Note: the PDK is modified. The flow below ran on IHP SG13G2 with a modified .lib file, in which the cells' delays, pin capacitances and power were randomly rescaled. The results are therefore not those of the original IHP SG13G2. The other PDK files (.lef, .gds, wire RC) are unchanged.

## src/rtl/mem_bus_dma_pkg.sv

```systemverilog
// mem_bus_dma_pkg: shared bus command codes and DMA state encodings.
`default_nettype none

package mem_bus_dma_pkg;

    localparam logic [1:0] MNONE  = 2'b00;
    localparam logic [1:0] MREAD  = 2'b01;
    localparam logic [1:0] MWRITE = 2'b10;

    localparam int          DMA_STATE_W  = 5;
    localparam logic [4:0]  DMA_IDLE     = 5'b00001;
    localparam logic [4:0]  DMA_RD_ADDR  = 5'b00010;
    localparam logic [4:0]  DMA_RD_WAIT  = 5'b00100;
    localparam logic [4:0]  DMA_WR       = 5'b01000;
    localparam logic [4:0]  DMA_DONE     = 5'b10000;

endpackage

`default_nettype wire

```

## src/rtl/dma_addr_ctr.sv

```systemverilog
// dma_addr_ctr: address register with synchronous load and wrapping increment.
`default_nettype none

module dma_addr_ctr #(
    parameter int AW = 9
) (
    input  logic          clk,
    input  logic          rst_n,
    input  logic          load_i,
    input  logic [AW-1:0] val_i,
    input  logic          inc_i,
    output logic [AW-1:0] q_o
);

    logic [AW-1:0] cnt_q;
    logic [AW-1:0] cnt_d;

    // Load wins over increment; the increment wraps modulo 2^AW.
    always_comb begin
        cnt_d = cnt_q;
        if (load_i) begin
            cnt_d = val_i;
        end else if (inc_i) begin
            cnt_d = cnt_q + 1'b1;
        end
    end

    always_ff @(posedge clk or negedge rst_n) begin
        if (!rst_n) begin
            cnt_q <= '0;
        end else begin
            cnt_q <= cnt_d;
        end
    end

    assign q_o = cnt_q;

endmodule

`default_nettype wire

```

## src/rtl/mem_bus_dma.sv

```systemverilog
// mem_bus_dma: memory-bus initiator copying len 16-bit words from src to dst,
// three cycles per word (read address, read wait, write).
`default_nettype none

module mem_bus_dma
    import mem_bus_dma_pkg::*;
#(
    parameter int AW = 9,
    parameter int DW = 16
) (
    input  logic          clk,
    input  logic          reset,
    input  logic          start,
    input  logic [AW-1:0] src_addr,
    input  logic [AW-1:0] dst_addr,
    input  logic [AW-1:0] len,
    input  logic [DW-1:0] r_data,
    output logic [1:0]    mem_cmd,
    output logic [AW-1:0] mem_addr,
    output logic [DW-1:0] w_data,
    output logic          busy,
    output logic          done
);

    logic [DMA_STATE_W-1:0] state_q;
    logic [DMA_STATE_W-1:0] state_d;
    logic [AW-1:0]          rem_q;
    logic [AW-1:0]          rem_d;
    logic [DW-1:0]          data_q;
    logic [DW-1:0]          data_d;
    logic [AW-1:0]          cur_src;
    logic [AW-1:0]          cur_dst;
    logic                   accept;
    logic                   in_wr;

    assign accept = (state_q == DMA_IDLE) && start;
    assign in_wr  = (state_q == DMA_WR);

    dma_addr_ctr #(.AW(AW)) u_src_ctr (
        .clk    (clk),
        .rst_n  (reset),
        .load_i (accept),
        .val_i  (src_addr),
        .inc_i  (in_wr),
        .q_o    (cur_src)
    );

    dma_addr_ctr #(.AW(AW)) u_dst_ctr (
        .clk    (clk),
        .rst_n  (reset),
        .load_i (accept),
        .val_i  (dst_addr),
        .inc_i  (in_wr),
        .q_o    (cur_dst)
    );

    always_ff @(posedge clk or negedge reset) begin
        if (!reset) begin
            state_q <= DMA_IDLE;
            rem_q   <= '0;
            data_q  <= '0;
        end else begin
            state_q <= state_d;
            rem_q   <= rem_d;
            data_q  <= data_d;
        end
    end

    // Read data is registered by the responder, so it is only valid in RD_WAIT.
    always_comb begin
        state_d = state_q;
        rem_d   = rem_q;
        data_d  = data_q;
        case (state_q)
            DMA_IDLE: begin
                if (start) begin
                    rem_d   = len;
                    state_d = (len == '0) ? DMA_DONE : DMA_RD_ADDR;
                end
            end
            DMA_RD_ADDR: state_d = DMA_RD_WAIT;
            DMA_RD_WAIT: begin
                data_d  = r_data;
                state_d = DMA_WR;
            end
            DMA_WR: begin
                rem_d   = rem_q - 1'b1;
                state_d = (rem_q == AW'(1)) ? DMA_DONE : DMA_RD_ADDR;
            end
            DMA_DONE: state_d = DMA_IDLE;
            default:  state_d = DMA_IDLE;
        endcase
    end

    always_comb begin
        mem_cmd  = MNONE;
        mem_addr = '0;
        busy     = 1'b1;
        done     = 1'b0;
        case (state_q)
            DMA_IDLE: busy = 1'b0;
            DMA_RD_ADDR, DMA_RD_WAIT: begin
                mem_cmd  = MREAD;
                mem_addr = cur_src;
            end
            DMA_WR: begin
                mem_cmd  = MWRITE;
                mem_addr = cur_dst;
            end
            DMA_DONE: done = 1'b1;
            default:  busy = 1'b0;
        endcase
    end

    assign w_data = data_q;

endmodule

`default_nettype wire

```

## config.mk

```make
export PLATFORM = ihp-sg13g2
export DESIGN_NAME = mem_bus_dma
export DESIGN_NICKNAME = d
export VERILOG_FILES = /design/src/rtl/mem_bus_dma_pkg.sv /design/src/rtl/dma_addr_ctr.sv /design/src/rtl/mem_bus_dma.sv
export SDC_FILE = /design/constraint.sdc
export NUM_CORES = 1
export LEC_CHECK = 0
export ABC_AREA = 1
export ABC_CLOCK_PERIOD_IN_PS = 1150
export BUFFER_PORTS_ARGS = -buffer_cell sg13g2_buf_2
export CAP_MARGIN = 20
export CORE_ASPECT_RATIO = 0.5
export CORE_UTILIZATION = 30
export CTS_CLUSTER_SIZE = 5
export DETAILED_ROUTE_END_ITERATION = 8
export LIB_FILES = /design/modified/sg13g2_stdcell_typ_1p20V_25C.lib
export PLACE_DENSITY_LB_ADDON = 0.1
export SYNTH_ARGS = -nofsm -noshare
export SYNTH_HDL_FRONTEND = slang
export SYNTH_HIERARCHICAL = 1
export SYNTH_SLANG_ARGS = --single-unit
```

## constraint.sdc

```tcl
create_clock -name clk -period 1.15 [get_ports clk]
set_clock_uncertainty 0.2 [all_clocks]
set_input_delay 0.345 -clock clk [delete_from_list [all_inputs] [get_ports clk]]
set_output_delay 0.345 -clock clk [all_outputs]
set_load 0.03 [all_outputs]
```

## ihp-sg13g2_excerpts/config.mk

```make
# Some lines of ihp-sg13g2/config.mk
# The design's config.mk overrides what is set with ?=.
export DONT_USE_CELLS += \
sg13g2_lgcp_1 \
sg13g2_sighold \
sg13g2_slgcp_1 \
sg13g2_dfrbp_2
export MIN_ROUTING_LAYER    ?= Metal2
export MAX_ROUTING_LAYER    ?= Metal5
```

## ihp-sg13g2_excerpts/tech.lef

```lef
# Some lines of ihp-sg13g2/lef/sg13g2_tech.lef
LAYER Metal1
  TYPE ROUTING ;
  DIRECTION HORIZONTAL ;
  PITCH 0.42 ;
  WIDTH 0.16 ;
END Metal1
LAYER Metal2
  TYPE ROUTING ;
  DIRECTION VERTICAL ;
  PITCH 0.48 ;
  WIDTH 0.20 ;
END Metal2
LAYER Metal3
  TYPE ROUTING ;
  DIRECTION HORIZONTAL ;
  PITCH 0.42 ;
  WIDTH 0.20 ;
END Metal3
LAYER Metal4
  TYPE ROUTING ;
  DIRECTION VERTICAL ;
  PITCH 0.48 ;
  WIDTH 0.20 ;
END Metal4
LAYER Metal5
  TYPE ROUTING ;
  DIRECTION HORIZONTAL ;
  PITCH 0.42 ;
  WIDTH 0.20 ;
END Metal5
# Some lines of ihp-sg13g2/lef/sg13g2_stdcell.lef
SITE CoreSite
  CLASS CORE ;
  SIZE 0.48 BY 3.78 ;
END CoreSite
```

## ihp-sg13g2_excerpts/setRC.tcl

```tcl
# Some lines of ihp-sg13g2/setRC.tcl
# kohm/um and pF/um, for estimates until the routed wires are extracted.
set_layer_rc -layer Metal2 -resistance 2.53519E-03 -capacitance 1.69121E-04
set_layer_rc -layer Metal3 -resistance 1.54329E-03 -capacitance 1.82832E-04
set_layer_rc -layer Metal4 -resistance 6.31424E-04 -capacitance 1.66454E-04
set_layer_rc -layer Metal5 -resistance 6.84051E-04 -capacitance 8.57431E-05
set_wire_rc -signal -resistance 2.07259E-03 -capacitance 1.73072E-04
set_wire_rc -clock -resistance 2.48603E-03 -capacitance 1.44812E-04
```

## ihp-sg13g2_excerpts/modified/cells.lib

```liberty
/* Modified .lib (not the original IHP SG13G2 values) */
/* An excerpt, not the whole library; the values are the modified ones that the flow read. It holds,
   for a selection of cell families, the type with the most total area after synthesis of run 1.
   Some cells of the worst setup path after synthesis of run 1 are included. Delay tables are given
   for some arcs of that path, cut to the rows and columns near its slews and loads. Of an arc's
   conditions, only those that set its delay on the path are kept. The other tables are samples, cut
   to their first index points. Everything else is left out. */
/* /design/modified/sg13g2_stdcell_typ_1p20V_25C.lib (modified) */
library (sg13g2_stdcell_typ_1p20V_25C) {
  delay_model : table_lookup;
  capacitive_load_unit (1,pf);
  leakage_power_unit : "1pW";
  time_unit : "1ns";
  voltage_unit : "1V";
  nom_voltage : 1.2;
  power_lut_template (POWER_7x7ds1) {
    variable_1 : input_transition_time;
    variable_2 : total_output_net_capacitance;
  }
  lu_table_template (TIMING_DELAY_7x7ds1) {
    variable_1 : input_net_transition;
    variable_2 : total_output_net_capacitance;
  }
  power_lut_template (passive_POWER_7x1ds1) {
    variable_1 : input_transition_time;
  }
  cell (sg13g2_a21oi_1) {
    area : 9.072;
    cell_leakage_power : 155.689;
    pin (Y) {
      direction : "output";
      function : "!((A1*A2)+B1)";
      internal_power () {
        related_pin : "B1";
        rise_power (POWER_7x7ds1) {
          index_1 ("0.0186, 0.0966, 0.174");
          index_2 ("0.001, 0.0234, 0.039");
          values ( \
            "0.00244731, 0.00293559, 0.00289055", \
            "0.00238244, 0.00266401, 0.00271643", \
            "0.00255049, 0.00258047, 0.00264541" \
          );
        }
      }
    }
    pin (A1) {
      direction : "input";
      capacitance : 0.00415921;
      rise_capacitance : 0.00412057;
      fall_capacitance : 0.00419785;
    }
    pin (A2) {
      direction : "input";
      capacitance : 0.0042083;
      rise_capacitance : 0.00427223;
      fall_capacitance : 0.00414436;
    }
    pin (B1) {
      direction : "input";
      capacitance : 0.00397204;
      rise_capacitance : 0.00406934;
      fall_capacitance : 0.00387475;
    }
  }
  cell (sg13g2_a221oi_1) {
    area : 14.5152;
    pin (Y) {
      direction : "output";
      function : "!((A1*A2)+(B1*B2)+C1)";
      timing () {
        related_pin : "C1";
        timing_sense : negative_unate;
        timing_type : combinational;
        when : "(!A1 * !A2 * B1 * !B2)";
        cell_rise (TIMING_DELAY_7x7ds1) {
          index_1 ("0.0186, 0.0966");
          index_2 ("0.001, 0.0234, 0.039");
          values ( \
            "0.0334595, 0.125337, 0.187933", \
            "0.0490784, 0.143099, 0.205969" \
          );
        }
      }
    }
    pin (A1) {
      direction : "input";
      capacitance : 0.00409384;
      rise_capacitance : 0.00405892;
      fall_capacitance : 0.00412875;
    }
    pin (A2) {
      direction : "input";
      capacitance : 0.00414341;
      rise_capacitance : 0.00421005;
      fall_capacitance : 0.00407678;
    }
    pin (B1) {
      direction : "input";
      capacitance : 0.00403585;
      rise_capacitance : 0.00402437;
      fall_capacitance : 0.00404733;
    }
    pin (B2) {
      direction : "input";
      capacitance : 0.00416841;
      rise_capacitance : 0.00425764;
      fall_capacitance : 0.0040792;
    }
    pin (C1) {
      direction : "input";
      capacitance : 0.00394114;
      rise_capacitance : 0.00404805;
      fall_capacitance : 0.00383423;
    }
  }
  cell (sg13g2_and2_1) {
    area : 9.072;
    cell_leakage_power : 86.6943;
    pin (X) {
      direction : "output";
      function : "(A*B)";
      timing () {
        related_pin : "A";
        timing_sense : positive_unate;
        timing_type : combinational;
        cell_rise (TIMING_DELAY_7x7ds1) {
          index_1 ("0.0186, 0.0966");
          index_2 ("0.001, 0.0234, 0.039");
          values ( \
            "0.0464082, 0.0945574, 0.125149", \
            "0.068941, 0.117772, 0.14831" \
          );
        }
      }
    }
    pin (A) {
      direction : "input";
      capacitance : 0.00264426;
      rise_capacitance : 0.00264614;
      fall_capacitance : 0.00264237;
    }
    pin (B) {
      direction : "input";
      capacitance : 0.00263756;
      rise_capacitance : 0.00269308;
      fall_capacitance : 0.00258205;
    }
  }
  cell (sg13g2_buf_2) {
    area : 9.072;
    cell_leakage_power : 192.438;
    pin (X) {
      direction : "output";
      function : "A";
      timing () {
        related_pin : "A";
        timing_sense : positive_unate;
        timing_type : combinational;
        cell_rise (TIMING_DELAY_7x7ds1) {
          index_1 ("0.0186, 0.0966, 0.174");
          index_2 ("0.001, 0.0468");
          values ( \
            "0.0420512, 0.0946515", \
            "0.0701313, 0.123542", \
            "0.0882998, 0.142822" \
          );
        }
      }
    }
    pin (A) {
      direction : "input";
      capacitance : 0.00293357;
      rise_capacitance : 0.00298256;
      fall_capacitance : 0.00288458;
    }
  }
  cell (sg13g2_dfrbpq_1) {
    area : 48.9888;
    cell_leakage_power : 484.99;
    pin (Q) {
      direction : "output";
      function : "IQ";
      timing () {
        related_pin : "CLK";
        timing_sense : non_unate;
        timing_type : rising_edge;
        cell_rise (TIMING_DELAY_7x7ds1) {
          index_1 ("0.0186, 0.0966, 0.174");
          index_2 ("0.001, 0.0234");
          values ( \
            "0.114108, 0.161736", \
            "0.141535, 0.189582", \
            "0.160273, 0.208232" \
          );
        }
      }
    }
    pin (CLK) {
      direction : "input";
      capacitance : 0.0034344;
      rise_capacitance : 0.00368199;
      fall_capacitance : 0.00314555;
      internal_power () {
        rise_power (passive_POWER_7x1ds1) {
          index_1 ("0.0186, 0.0966, 0.174");
          values ( \
            "0.0109363, 0.0105539, 0.01058" \
          );
        }
      }
    }
    pin (D) {
      direction : "input";
      capacitance : 0.00176033;
      rise_capacitance : 0.00174782;
      fall_capacitance : 0.00177285;
    }
    pin (RESET_B) {
      direction : "input";
      capacitance : 0.00630746;
      rise_capacitance : 0.00631977;
      fall_capacitance : 0.00629719;
    }
    ff (IQ,IQN) {
      clear : "RESET_B'";
      clocked_on : "CLK";
      next_state : "D";
    }
  }
  cell (sg13g2_inv_1) {
    area : 5.4432;
    cell_leakage_power : 47.2524;
    pin (Y) {
      direction : "output";
      function : "!(A)";
      timing () {
        related_pin : "A";
        timing_sense : negative_unate;
        timing_type : combinational;
        cell_fall (TIMING_DELAY_7x7ds1) {
          index_1 ("0.0186, 0.0966");
          index_2 ("0.001, 0.0234, 0.039");
          values ( \
            "0.014714, 0.0533897, 0.0788899", \
            "0.0293663, 0.087209, 0.115057" \
          );
        }
      }
      internal_power () {
        related_pin : "A";
        rise_power (POWER_7x7ds1) {
          index_1 ("0.0186, 0.0966, 0.174");
          index_2 ("0.001, 0.0234");
          values ( \
            "0.00135135, 0.00173775", \
            "0.00135095, 0.00152266", \
            "0.00151425, 0.00147308" \
          );
        }
      }
    }
    pin (A) {
      direction : "input";
      capacitance : 0.00398576;
      rise_capacitance : 0.00405769;
      fall_capacitance : 0.00391384;
    }
  }
  cell (sg13g2_nand2_1) {
    area : 7.2576;
    cell_leakage_power : 76.3709;
    pin (Y) {
      direction : "output";
      function : "!(A*B)";
      timing () {
        related_pin : "A";
        timing_sense : negative_unate;
        timing_type : combinational;
        cell_rise (TIMING_DELAY_7x7ds1) {
          index_1 ("0.0186, 0.0966");
          index_2 ("0.001, 0.0234");
          values ( \
            "0.0215821, 0.0825173", \
            "0.0415203, 0.123037" \
          );
        }
      }
    }
    pin (A) {
      direction : "input";
      capacitance : 0.00378057;
      rise_capacitance : 0.00383521;
      fall_capacitance : 0.00372593;
    }
    pin (B) {
      direction : "input";
      capacitance : 0.00390134;
      rise_capacitance : 0.0040558;
      fall_capacitance : 0.00374686;
    }
  }
  cell (sg13g2_nor2_1) {
    area : 7.2576;
    cell_leakage_power : 56.388;
    pin (Y) {
      direction : "output";
      function : "!(A+B)";
      timing () {
        related_pin : "A";
        timing_sense : negative_unate;
        timing_type : combinational;
        cell_rise (TIMING_DELAY_7x7ds1) {
          index_1 ("0.0966, 0.174, 0.3294");
          index_2 ("0.001, 0.0234");
          values ( \
            "0.0498641, 0.15507", \
            "0.0596357, 0.175709", \
            "0.0715956, 0.212013" \
          );
        }
        cell_fall (TIMING_DELAY_7x7ds1) {
          index_1 ("0.0966, 0.174, 0.3294");
          index_2 ("0.0234, 0.039");
          values ( \
            "0.0936677, 0.121922", \
            "0.12057, 0.153559", \
            "0.161158, 0.203165" \
          );
        }
      }
      timing () {
        related_pin : "B";
        timing_sense : negative_unate;
        timing_type : combinational;
        cell_fall (TIMING_DELAY_7x7ds1) {
          index_1 ("0.0186, 0.0966, 0.174");
          index_2 ("0.001, 0.0234, 0.039");
          values ( \
            "0.0166734, 0.0560429, 0.0822404", \
            "0.0328293, 0.0910336, 0.119465", \
            "0.0414531, 0.117159, 0.150623" \
          );
        }
      }
    }
    pin (A) {
      direction : "input";
      capacitance : 0.00301027;
      rise_capacitance : 0.00298206;
      fall_capacitance : 0.00303849;
    }
    pin (B) {
      direction : "input";
      capacitance : 0.00288987;
      rise_capacitance : 0.00296284;
      fall_capacitance : 0.00281689;
    }
  }
  cell (sg13g2_nor3_2) {
    area : 16.3296;
    pin (Y) {
      direction : "output";
      function : "!(A+B+C)";
      timing () {
        related_pin : "A";
        timing_sense : negative_unate;
        timing_type : combinational;
        cell_rise (TIMING_DELAY_7x7ds1) {
          index_1 ("0.0186, 0.0966");
          index_2 ("0.0468, 0.078, 0.1296");
          values ( \
            "0.20863, 0.31299, 0.485206", \
            "0.229422, 0.33416, 0.506912" \
          );
        }
      }
    }
    pin (A) {
      direction : "input";
      capacitance : 0.00570209;
      rise_capacitance : 0.00563697;
      fall_capacitance : 0.00576722;
    }
    pin (B) {
      direction : "input";
      capacitance : 0.00569428;
      rise_capacitance : 0.00569265;
      fall_capacitance : 0.00569591;
    }
    pin (C) {
      direction : "input";
      capacitance : 0.00551613;
      rise_capacitance : 0.00568572;
      fall_capacitance : 0.00534653;
    }
  }
  cell (sg13g2_o21ai_1) {
    area : 9.072;
    cell_leakage_power : 107.644;
    pin (Y) {
      direction : "output";
      function : "!((A1+A2)*B1)";
      timing () {
        related_pin : "A1";
        timing_sense : negative_unate;
        timing_type : combinational;
        cell_rise (TIMING_DELAY_7x7ds1) {
          index_1 ("0.0186, 0.0966, 0.174");
          index_2 ("0.001, 0.0234");
          values ( \
            "0.0507995, 0.169957", \
            "0.0724647, 0.194584", \
            "0.0865518, 0.215661" \
          );
        }
      }
    }
    pin (A1) {
      direction : "input";
      capacitance : 0.00337155;
      rise_capacitance : 0.00346418;
      fall_capacitance : 0.00327892;
    }
    pin (A2) {
      direction : "input";
      capacitance : 0.0033406;
      rise_capacitance : 0.00352754;
      fall_capacitance : 0.00315366;
    }
    pin (B1) {
      direction : "input";
      capacitance : 0.00320963;
      rise_capacitance : 0.00329962;
      fall_capacitance : 0.00311964;
    }
  }
  cell (sg13g2_xnor2_1) {
    area : 14.5152;
    cell_leakage_power : 186.976;
    pin (Y) {
      direction : "output";
      function : "!(A^B)";
      timing () {
        related_pin : "A";
        timing_sense : non_unate;
        timing_type : combinational;
        cell_rise (TIMING_DELAY_7x7ds1) {
          index_1 ("0.0186, 0.0966");
          index_2 ("0.001, 0.0234, 0.039");
          values ( \
            "0.0446048, 0.15286, 0.226605", \
            "0.067189, 0.179238, 0.253281" \
          );
        }
      }
    }
    pin (A) {
      direction : "input";
      capacitance : 0.00747698;
      rise_capacitance : 0.00752112;
      fall_capacitance : 0.00743284;
    }
    pin (B) {
      direction : "input";
      capacitance : 0.00676745;
      rise_capacitance : 0.00679578;
      fall_capacitance : 0.00673912;
    }
  }
}
```

Results with the modified .lib:
=== The excerpt's cells in the synthesized netlist of run 1 ===
{| class="wikitable"
|+ Cells by type
! library cell !! count !! area of all instances (um2)
|-
| dfrbpq_1 || 48 || 2,351.5
|-
| a21oi_1 || 53 || 480.8
|-
| inv_1 || 86 || 468.1
|-
| nor2_1 || 57 || 413.7
|-
| nand2_1 || 19 || 137.9
|-
| a221oi_1 || 9 || 130.6
|-
| xnor2_1 || 4 || 58.1
|-
| and2_1 || 6 || 54.4
|-
| buf_2 || 4 || 36.3
|-
| o21ai_1 || 4 || 36.3
|-
| nor3_2 || 2 || 32.7
|-
| types not in the excerpt (18) || 69 || 754.3
|-
| all cells || 361 || 4,954.6
|}

=== Worst setup path after synthesis of run 1, arc by arc ===
No wires, ideal clock.

* Path type: input-to-reg
* Arrival at the input port: 0.3450 ns

{| class="wikitable"
|+ Arc by arc
! library cell !! arc !! edges !! slew at the input (ns) !! fanout !! output load (pF) !! arc delay (ns)
|-
| inv_1 || A->Y || rise->fall || 0.0000 || 1 || 0.0058 || 0.0185
|-
| nor3_2 || A->Y || fall->rise || 0.0153 || 16 || 0.0613 || 0.2564
|-
| nor2_1 || A->Y || rise->fall || 0.3114 || 8 || 0.0316 || 0.1779
|-
| nor2_1 || A->Y || fall->rise || 0.1275 || 2 || 0.0072 || 0.0841
|-
| nor2_1 || B->Y || rise->fall || 0.0667 || 1 || 0.0038 || 0.0331
|-
| a221oi_1 || C1->Y || fall->rise || 0.0224 || 1 || 0.0018 || 0.0373
|}

* Data arrival time: 0.9522 ns
* Data required time: 0.8579 ns
* Slack: -0.0944 ns

Results with the modified .lib:
==> results.txt, run 1 <==
Actual slew at the worst max-slew pin - 0.187 ns
Port Buffers - 74
Tcrit/Tclk final - 116%
Pre-Repair DR Iteration Count - 4
Post-route cell area - 6770 µm²
Crit path max fanout - 8
Via count - 2688
Yosys reg bits - 48
Rel. slew slack - 92.5%
Worst setup path category - reg -> out
Fmax - 751 MHz
Area Growth Syn to Fin - 36.7%
Synthesized Nets - 407
Critical R2R Capture - state_q[3]
Fin crit period - 1.33 ns
Row cnt - 23
Worst hold slack - 0.000833 ns
CTS sink count - 48
Share of layout cells above drive strength 1 - 32.2%
Seq/Total Area, Yosys - 47.5%
Clock root cell - buf_8
RSZ-0062 raised after global routing - true
Run status - finished, violations left
CP endpoint - mem_addr[7]
Synth warnings - 5
Pins over their fanout limit - 0
Mapped cell area - 4960 µm²
Reg clk slew, reported paths - 0.02 ns
Setup ws final - -0.181 ns
Critical path capture point type - output port
Final nets - 544
Failing checks - negative setup slack
Syn avg cell area - 13.7 µm²
Vias in the first global route - 2826
Worst setup startpoint - state_q[0]
CTS tree - done
Internal reg-to-reg setup slack - -0.10 ns
FF-to-FF path depth - 16
Synth area leader - dfrbpq_1
DP Area - 6040 µm²
Routed WL per cell - 22.8 µm
Number of CTS-inserted buffers - 9
Latest clock arrival within the worst-skew pair - 0.13 ns
Fin. Hold Viols - 0
CP required - 0.60 ns
WL final - 11.5 mm
Placed wire-length estimate - 9.07 mm
Worst setup SP type - register
Maxcap violations - 0
Initial antenna violation count - 0
Netlist cell types - 29
Max VDD drop - 11600 µV
Yosys top cell area share - 47.5%
ANT cells - 0
Tot GR Track Use - 5.82%
Initial Utilization - 31.4%
Worst Hold Depth - 2
DR iter-0 viols - 141
Dominant cells by area after synthesis - dfrbpq_1 (47%), a21oi_1 (9.7%), inv_1 (9.4%)
Largest net degree at the start of global routing - 9
Leakage - 493 nW
Hold WC Path Type - reg -> reg
Most frequent cells in the layout - buf_2 (78), inv_1 (74), nor2_1 (53), a21oi_1 (44), dfrbpq_1 (44)
Overflow after GRT - 0
Residual DRC - 0
Cell area power density - 1190 nW/µm²
Critical path arrival - 0.79 ns
Setup violations, final - 13
Slew Limit Fails - 0
Antenna viol nets, final - 0
Core area - 15800 µm²
Cells after synthesis - 361
Die ar. - 27300 µm²
# fillers - 1000
Vias/cell - 5.34
Critical R2R Launch - state_q[0]
Die height - 126 µm
Most common cell after layout, fill and taps aside - buf_2
Hold_buf cts - 0
Clock Path Buffers - 2
First-pass GRT wire length - 18.2 mm
Min-delay src - w_data[1]
Die width - 217 µm
Placer Congestion - 0.549
Tap cells - 0
CTS H-tree depth - 3
I/O pin cnt - 75
## cells by family (layout without fill, tap and decap cells)
kind of cell / Yosys count / after routing / share of synthesized area, %
compound gates: 80 / 80 / 16.2
xor+xnor: 7 / 7 / 2.05
buf+inv: 100 / 242 / 12.2
flops: 48 / 48 / 47.5
simple gates: 126 / 126 / 22.1
## worst max-delay path, stage by stage, from the launching register on
cell and delay [ns]:
dfrbpq_2 0.14, inv_2 0.02, nor3_2 0.08, nand3_1 0.13, inv_2 0.04, nor2_2 0.04
inv_4 0.03, buf_16 0.06, a21oi_2 0.03, inv_2 0.03, buf_8 0.05
## repair_timing
| item | 4_1_cts | 5_1_grt |
|---|---|---|
| setup buffers | 22 | 4 |
| resized for setup | 32 | 30 |
| setup endpoints to repair | 13 | 25 |
| hold endpoints to repair | 0 | 0 |
| pin swaps | 3 | 4 |
## synthesized netlist by cell type, drive strengths merged
master	number
inv	90
nor2	62
a21oi	54
dfrbpq	48
nand2	20
a22oi	13
nor2b	13
buf	10
nor3	10
a221oi	9
and2	6
nor4	6
nand3	5
o21ai	4
xnor2	4
xor2	3
nand4	2
and4	1
nand2b	1
## final cells by class
class / instances / area (µm²) / share of cell area (%)
Inverter: 90 / 533 / 7.88
Sequential cell: 48 / 2360 / 34.8
Multi-Input combinational cell: 213 / 2100 / 31.0
Timing Repair Buffer: 136 / 1520 / 22.4
Clock buffer: 16 / 263 / 3.88
## power by group
part	internal, W	switching (W)
Combinational	0.00142	0.00168
Sequential	0.00330	0.000511
Clock	0.000680	0.000482
## layer usage
layer / wire [µm] / global-route usage, %
Metal5: 0 / 0
Metal4: 123 / 0
Metal3: 4830 / 9.09
Metal2: 6530 / 14.9
## flip-flops by register name, summed over array words and instances, names as in the netlist
name           count
w_data            16
u_dst_ctr/q_o      9
state_q            5
u_src_ctr/q_o      9
rem_q              9
## per-stage QoR
step / setup TNS (ns) / std cells / total power [W] / worst slack, ns / utilization [%]
after floorplan: -0.471 / 361 / 0.00555 / -0.0279 / -
after global placement: -0.146 / 467 / 0.00656 / -0.0182 / 38.3
after detailed placement: -0.226 / 467 / 0.00661 / -0.0284 / 38.3
after CTS: -1.99 / 505 / 0.00797 / -0.171 / 42.1
after global routing: -2.92 / 503 / 0.00854 / -0.245 / 42.9
final: -2.09 / 503 / 0.00808 / -0.181 / 42.9
## worst min path at each step
stage                            end
after detailed placement   w_data[1]
final                      w_data[1]
after global placement     w_data[1]
after CTS                  w_data[6]
after global routing      w_data[10]
after floorplan             rem_q[8]
Note: power is estimated with default switching activity, not from simulation.
==> inputs of run 2 (changes only) <==
--- a/config.mk
+++ b/config.mk
@@ -14,7 +14,6 @@
 export CTS_CLUSTER_SIZE = 5
 export DETAILED_ROUTE_END_ITERATION = 8
 export LIB_FILES = /design/modified/sg13g2_stdcell_typ_1p20V_25C.lib
-export PLACE_DENSITY_LB_ADDON = 0.1
 export SYNTH_ARGS = -nofsm -noshare
 export SYNTH_HDL_FRONTEND = slang
 export SYNTH_HIERARCHICAL = 1
Results with the modified .lib:
==> results.txt, run 2 (synthesized netlist as in run 1, its figures left out) <==
Tap cells - 0
Core area - 15800 µm²
Rel. slew slack - 91.8%
Die width - 217 µm
Internal reg-to-reg setup slack - 0.04 ns
Initial Utilization - 31.4%
Leakage - 493 nW
Cell area power density - 1180 nW/µm²
Routed WL per cell - 22.2 µm
Residual DRC - 0
I/O pin cnt - 75
Post-route cell area - 6770 µm²
# fillers - 997
Placed wire-length estimate - 8.56 mm
Most frequent cells in the layout - inv_1 (73), buf_2 (69), nor2_1 (53), dfrbpq_1 (45), a21oi_1 (44)
Final nets - 538
Number of CTS-inserted buffers - 9
Maxcap violations - 0
First-pass GRT wire length - 17.2 mm
Worst Hold Depth - 2
Worst setup path category - reg -> out
Critical path capture point type - output port
Die ar. - 27300 µm²
Setup ws final - -0.222 ns
Length of routed Metal4 wiring - 82 µm
Area Growth Syn to Fin - 36.6%
Critical R2R Capture - u_src_ctr/q_o[3]
Setup violations, final - 13
Run status - finished, violations left
Slew Limit Fails - 0
Metal2 wire length - 6.52 mm
Fmax - 729 MHz
Most common cell after layout, fill and taps aside - inv_1
CTS sink count - 48
Worst setup SP type - register
Largest register FFs - 16
Metal3 WL - 4.43 mm
Min-delay src - w_data[11]
Overflow after GRT - 0
Antenna viol nets, final - 0
Failing checks - negative setup slack
Total Power - 0.00798 W
Actual slew at the worst max-slew pin - 0.206 ns
WL final - 11.0 mm
Max VDD drop - 16400 µV
Reg clk slew, reported paths - 0.02 ns
Largest net degree at the start of global routing - 9
Tcrit/Tclk final - 119%
Port Buffers - 74
Vias/cell - 5.34
Pre-Repair DR Iteration Count - 4
CTS H-tree depth - 3
Critical path arrival - 0.83 ns
Vias in the first global route - 2811
Fin. Hold Viols - 0
Latest clock arrival within the worst-skew pair - 0.13 ns
Via count - 2648
Share of layout cells above drive strength 1 - 32.9%
Die height - 126 µm
RSZ-0062 raised after global routing - true
DP Area - 6070 µm²
CTS tree - done
Worst Hold End - w_data[11]
Crit path max fanout - 4
FF-to-FF path depth - 12
Row cnt - 23
Placer Congestion - 0.480
DR iter-0 viols - 123
Tot GR Track Use - 5.44%
Initial antenna violation count - 0
Clock root cell - buf_8
Critical R2R Launch - state_q[4]
ANT cells - 0
CP required - 0.60 ns
Fin crit period - 1.37 ns
Clock Path Buffers - 2
Hold WC Path Type - reg -> reg
Pins over their fanout limit - 0
==> run 2: cell count changes in the layout (fill, tap and decap cells not counted), sizes merged <==
cell / before / now
buf: 152 / 145
==> run 2: report_power, final <==
part,internal [W],switching (W)
logic,0.00138,0.00166
clock network,0.000669,0.000489
registers,0.00330,0.000483
total,0.00535,0.00263
==> run 2: what timing repair did <==
| action | in CTS | in global routing |
|---|---|---|
| endpoints found under the setup margin | 18 | 43 |
| gates resized for setup | 51 | 15 |
| pin swaps | 4 | 12 |
| hold buffers | 0 | 0 |
| setup buffers | 5 | 10 |
==> run 2: stage by stage <==
stage / setup WS [ns] / std cells / hold WS (ns) / setup TNS [ns] / util, %
2_1_floorplan: -0.0279 / 361 / 0.00804 / -0.471 / -
3_3_place_gp: -0.0482 / 469 / -0.00477 / -0.522 / 38.5
3_5_place_dp: -0.0676 / 469 / -0.00410 / -0.750 / 38.5
4_1_cts: -0.206 / 488 / 0.000986 / -2.29 / 41.9
5_1_grt: -0.289 / 496 / 0.0132 / -3.32 / 42.9
6_report: -0.222 / 496 / 0.000110 / -2.43 / 42.9
==> run 2: per-layer routing <==
layer	global-route usage (%)	vias to the layer above	share of wire, %
Metal4	0	0	0.74
Metal1	-	1455	-
Metal5	0	-	0
Metal3	8.21	22	40
Metal2	14.4	1171	59
==> run 2: how the worst max path moves through the flow <==
stage | slack, ns | end | cells after the start | startpoint
4_1_cts | -0.21 | mem_addr[7] | 10 | state_q[0]
5_1_grt | -0.29 | mem_addr[6] | 9 | state_q[1]
3_3_place_gp | -0.05 | mem_addr[6] | 10 | state_q[0]
3_5_place_dp | -0.07 | mem_addr[1] | 10 | state_q[0]
2_1_floorplan | -0.03 | u_src_ctr/q_o[2] | 6 | start
6_report | -0.22 | mem_addr[7] | 9 | state_q[2]
==> run 2: worst max-delay path, stage by stage, from the launching register on <==
cell and delay, ns:
dfrbpq_2 0.14, nor2_2 0.07, nand4_1 0.14, inv_1 0.08, nor2_2 0.06, inv_4 0.04, buf_8 0.06, a21oi_2 0.03
inv_2 0.03, buf_8 0.05
==> run 2: final cells by class <==
type / count / area, µm² / area share, %
Inverter: 90 / 539 / 7.96
Clock buffer: 15 / 256 / 3.78
Multi-Input combinational cell: 213 / 2100 / 31.1
Timing Repair Buffer: 130 / 1510 / 22.3
Sequential cell: 48 / 2360 / 34.8
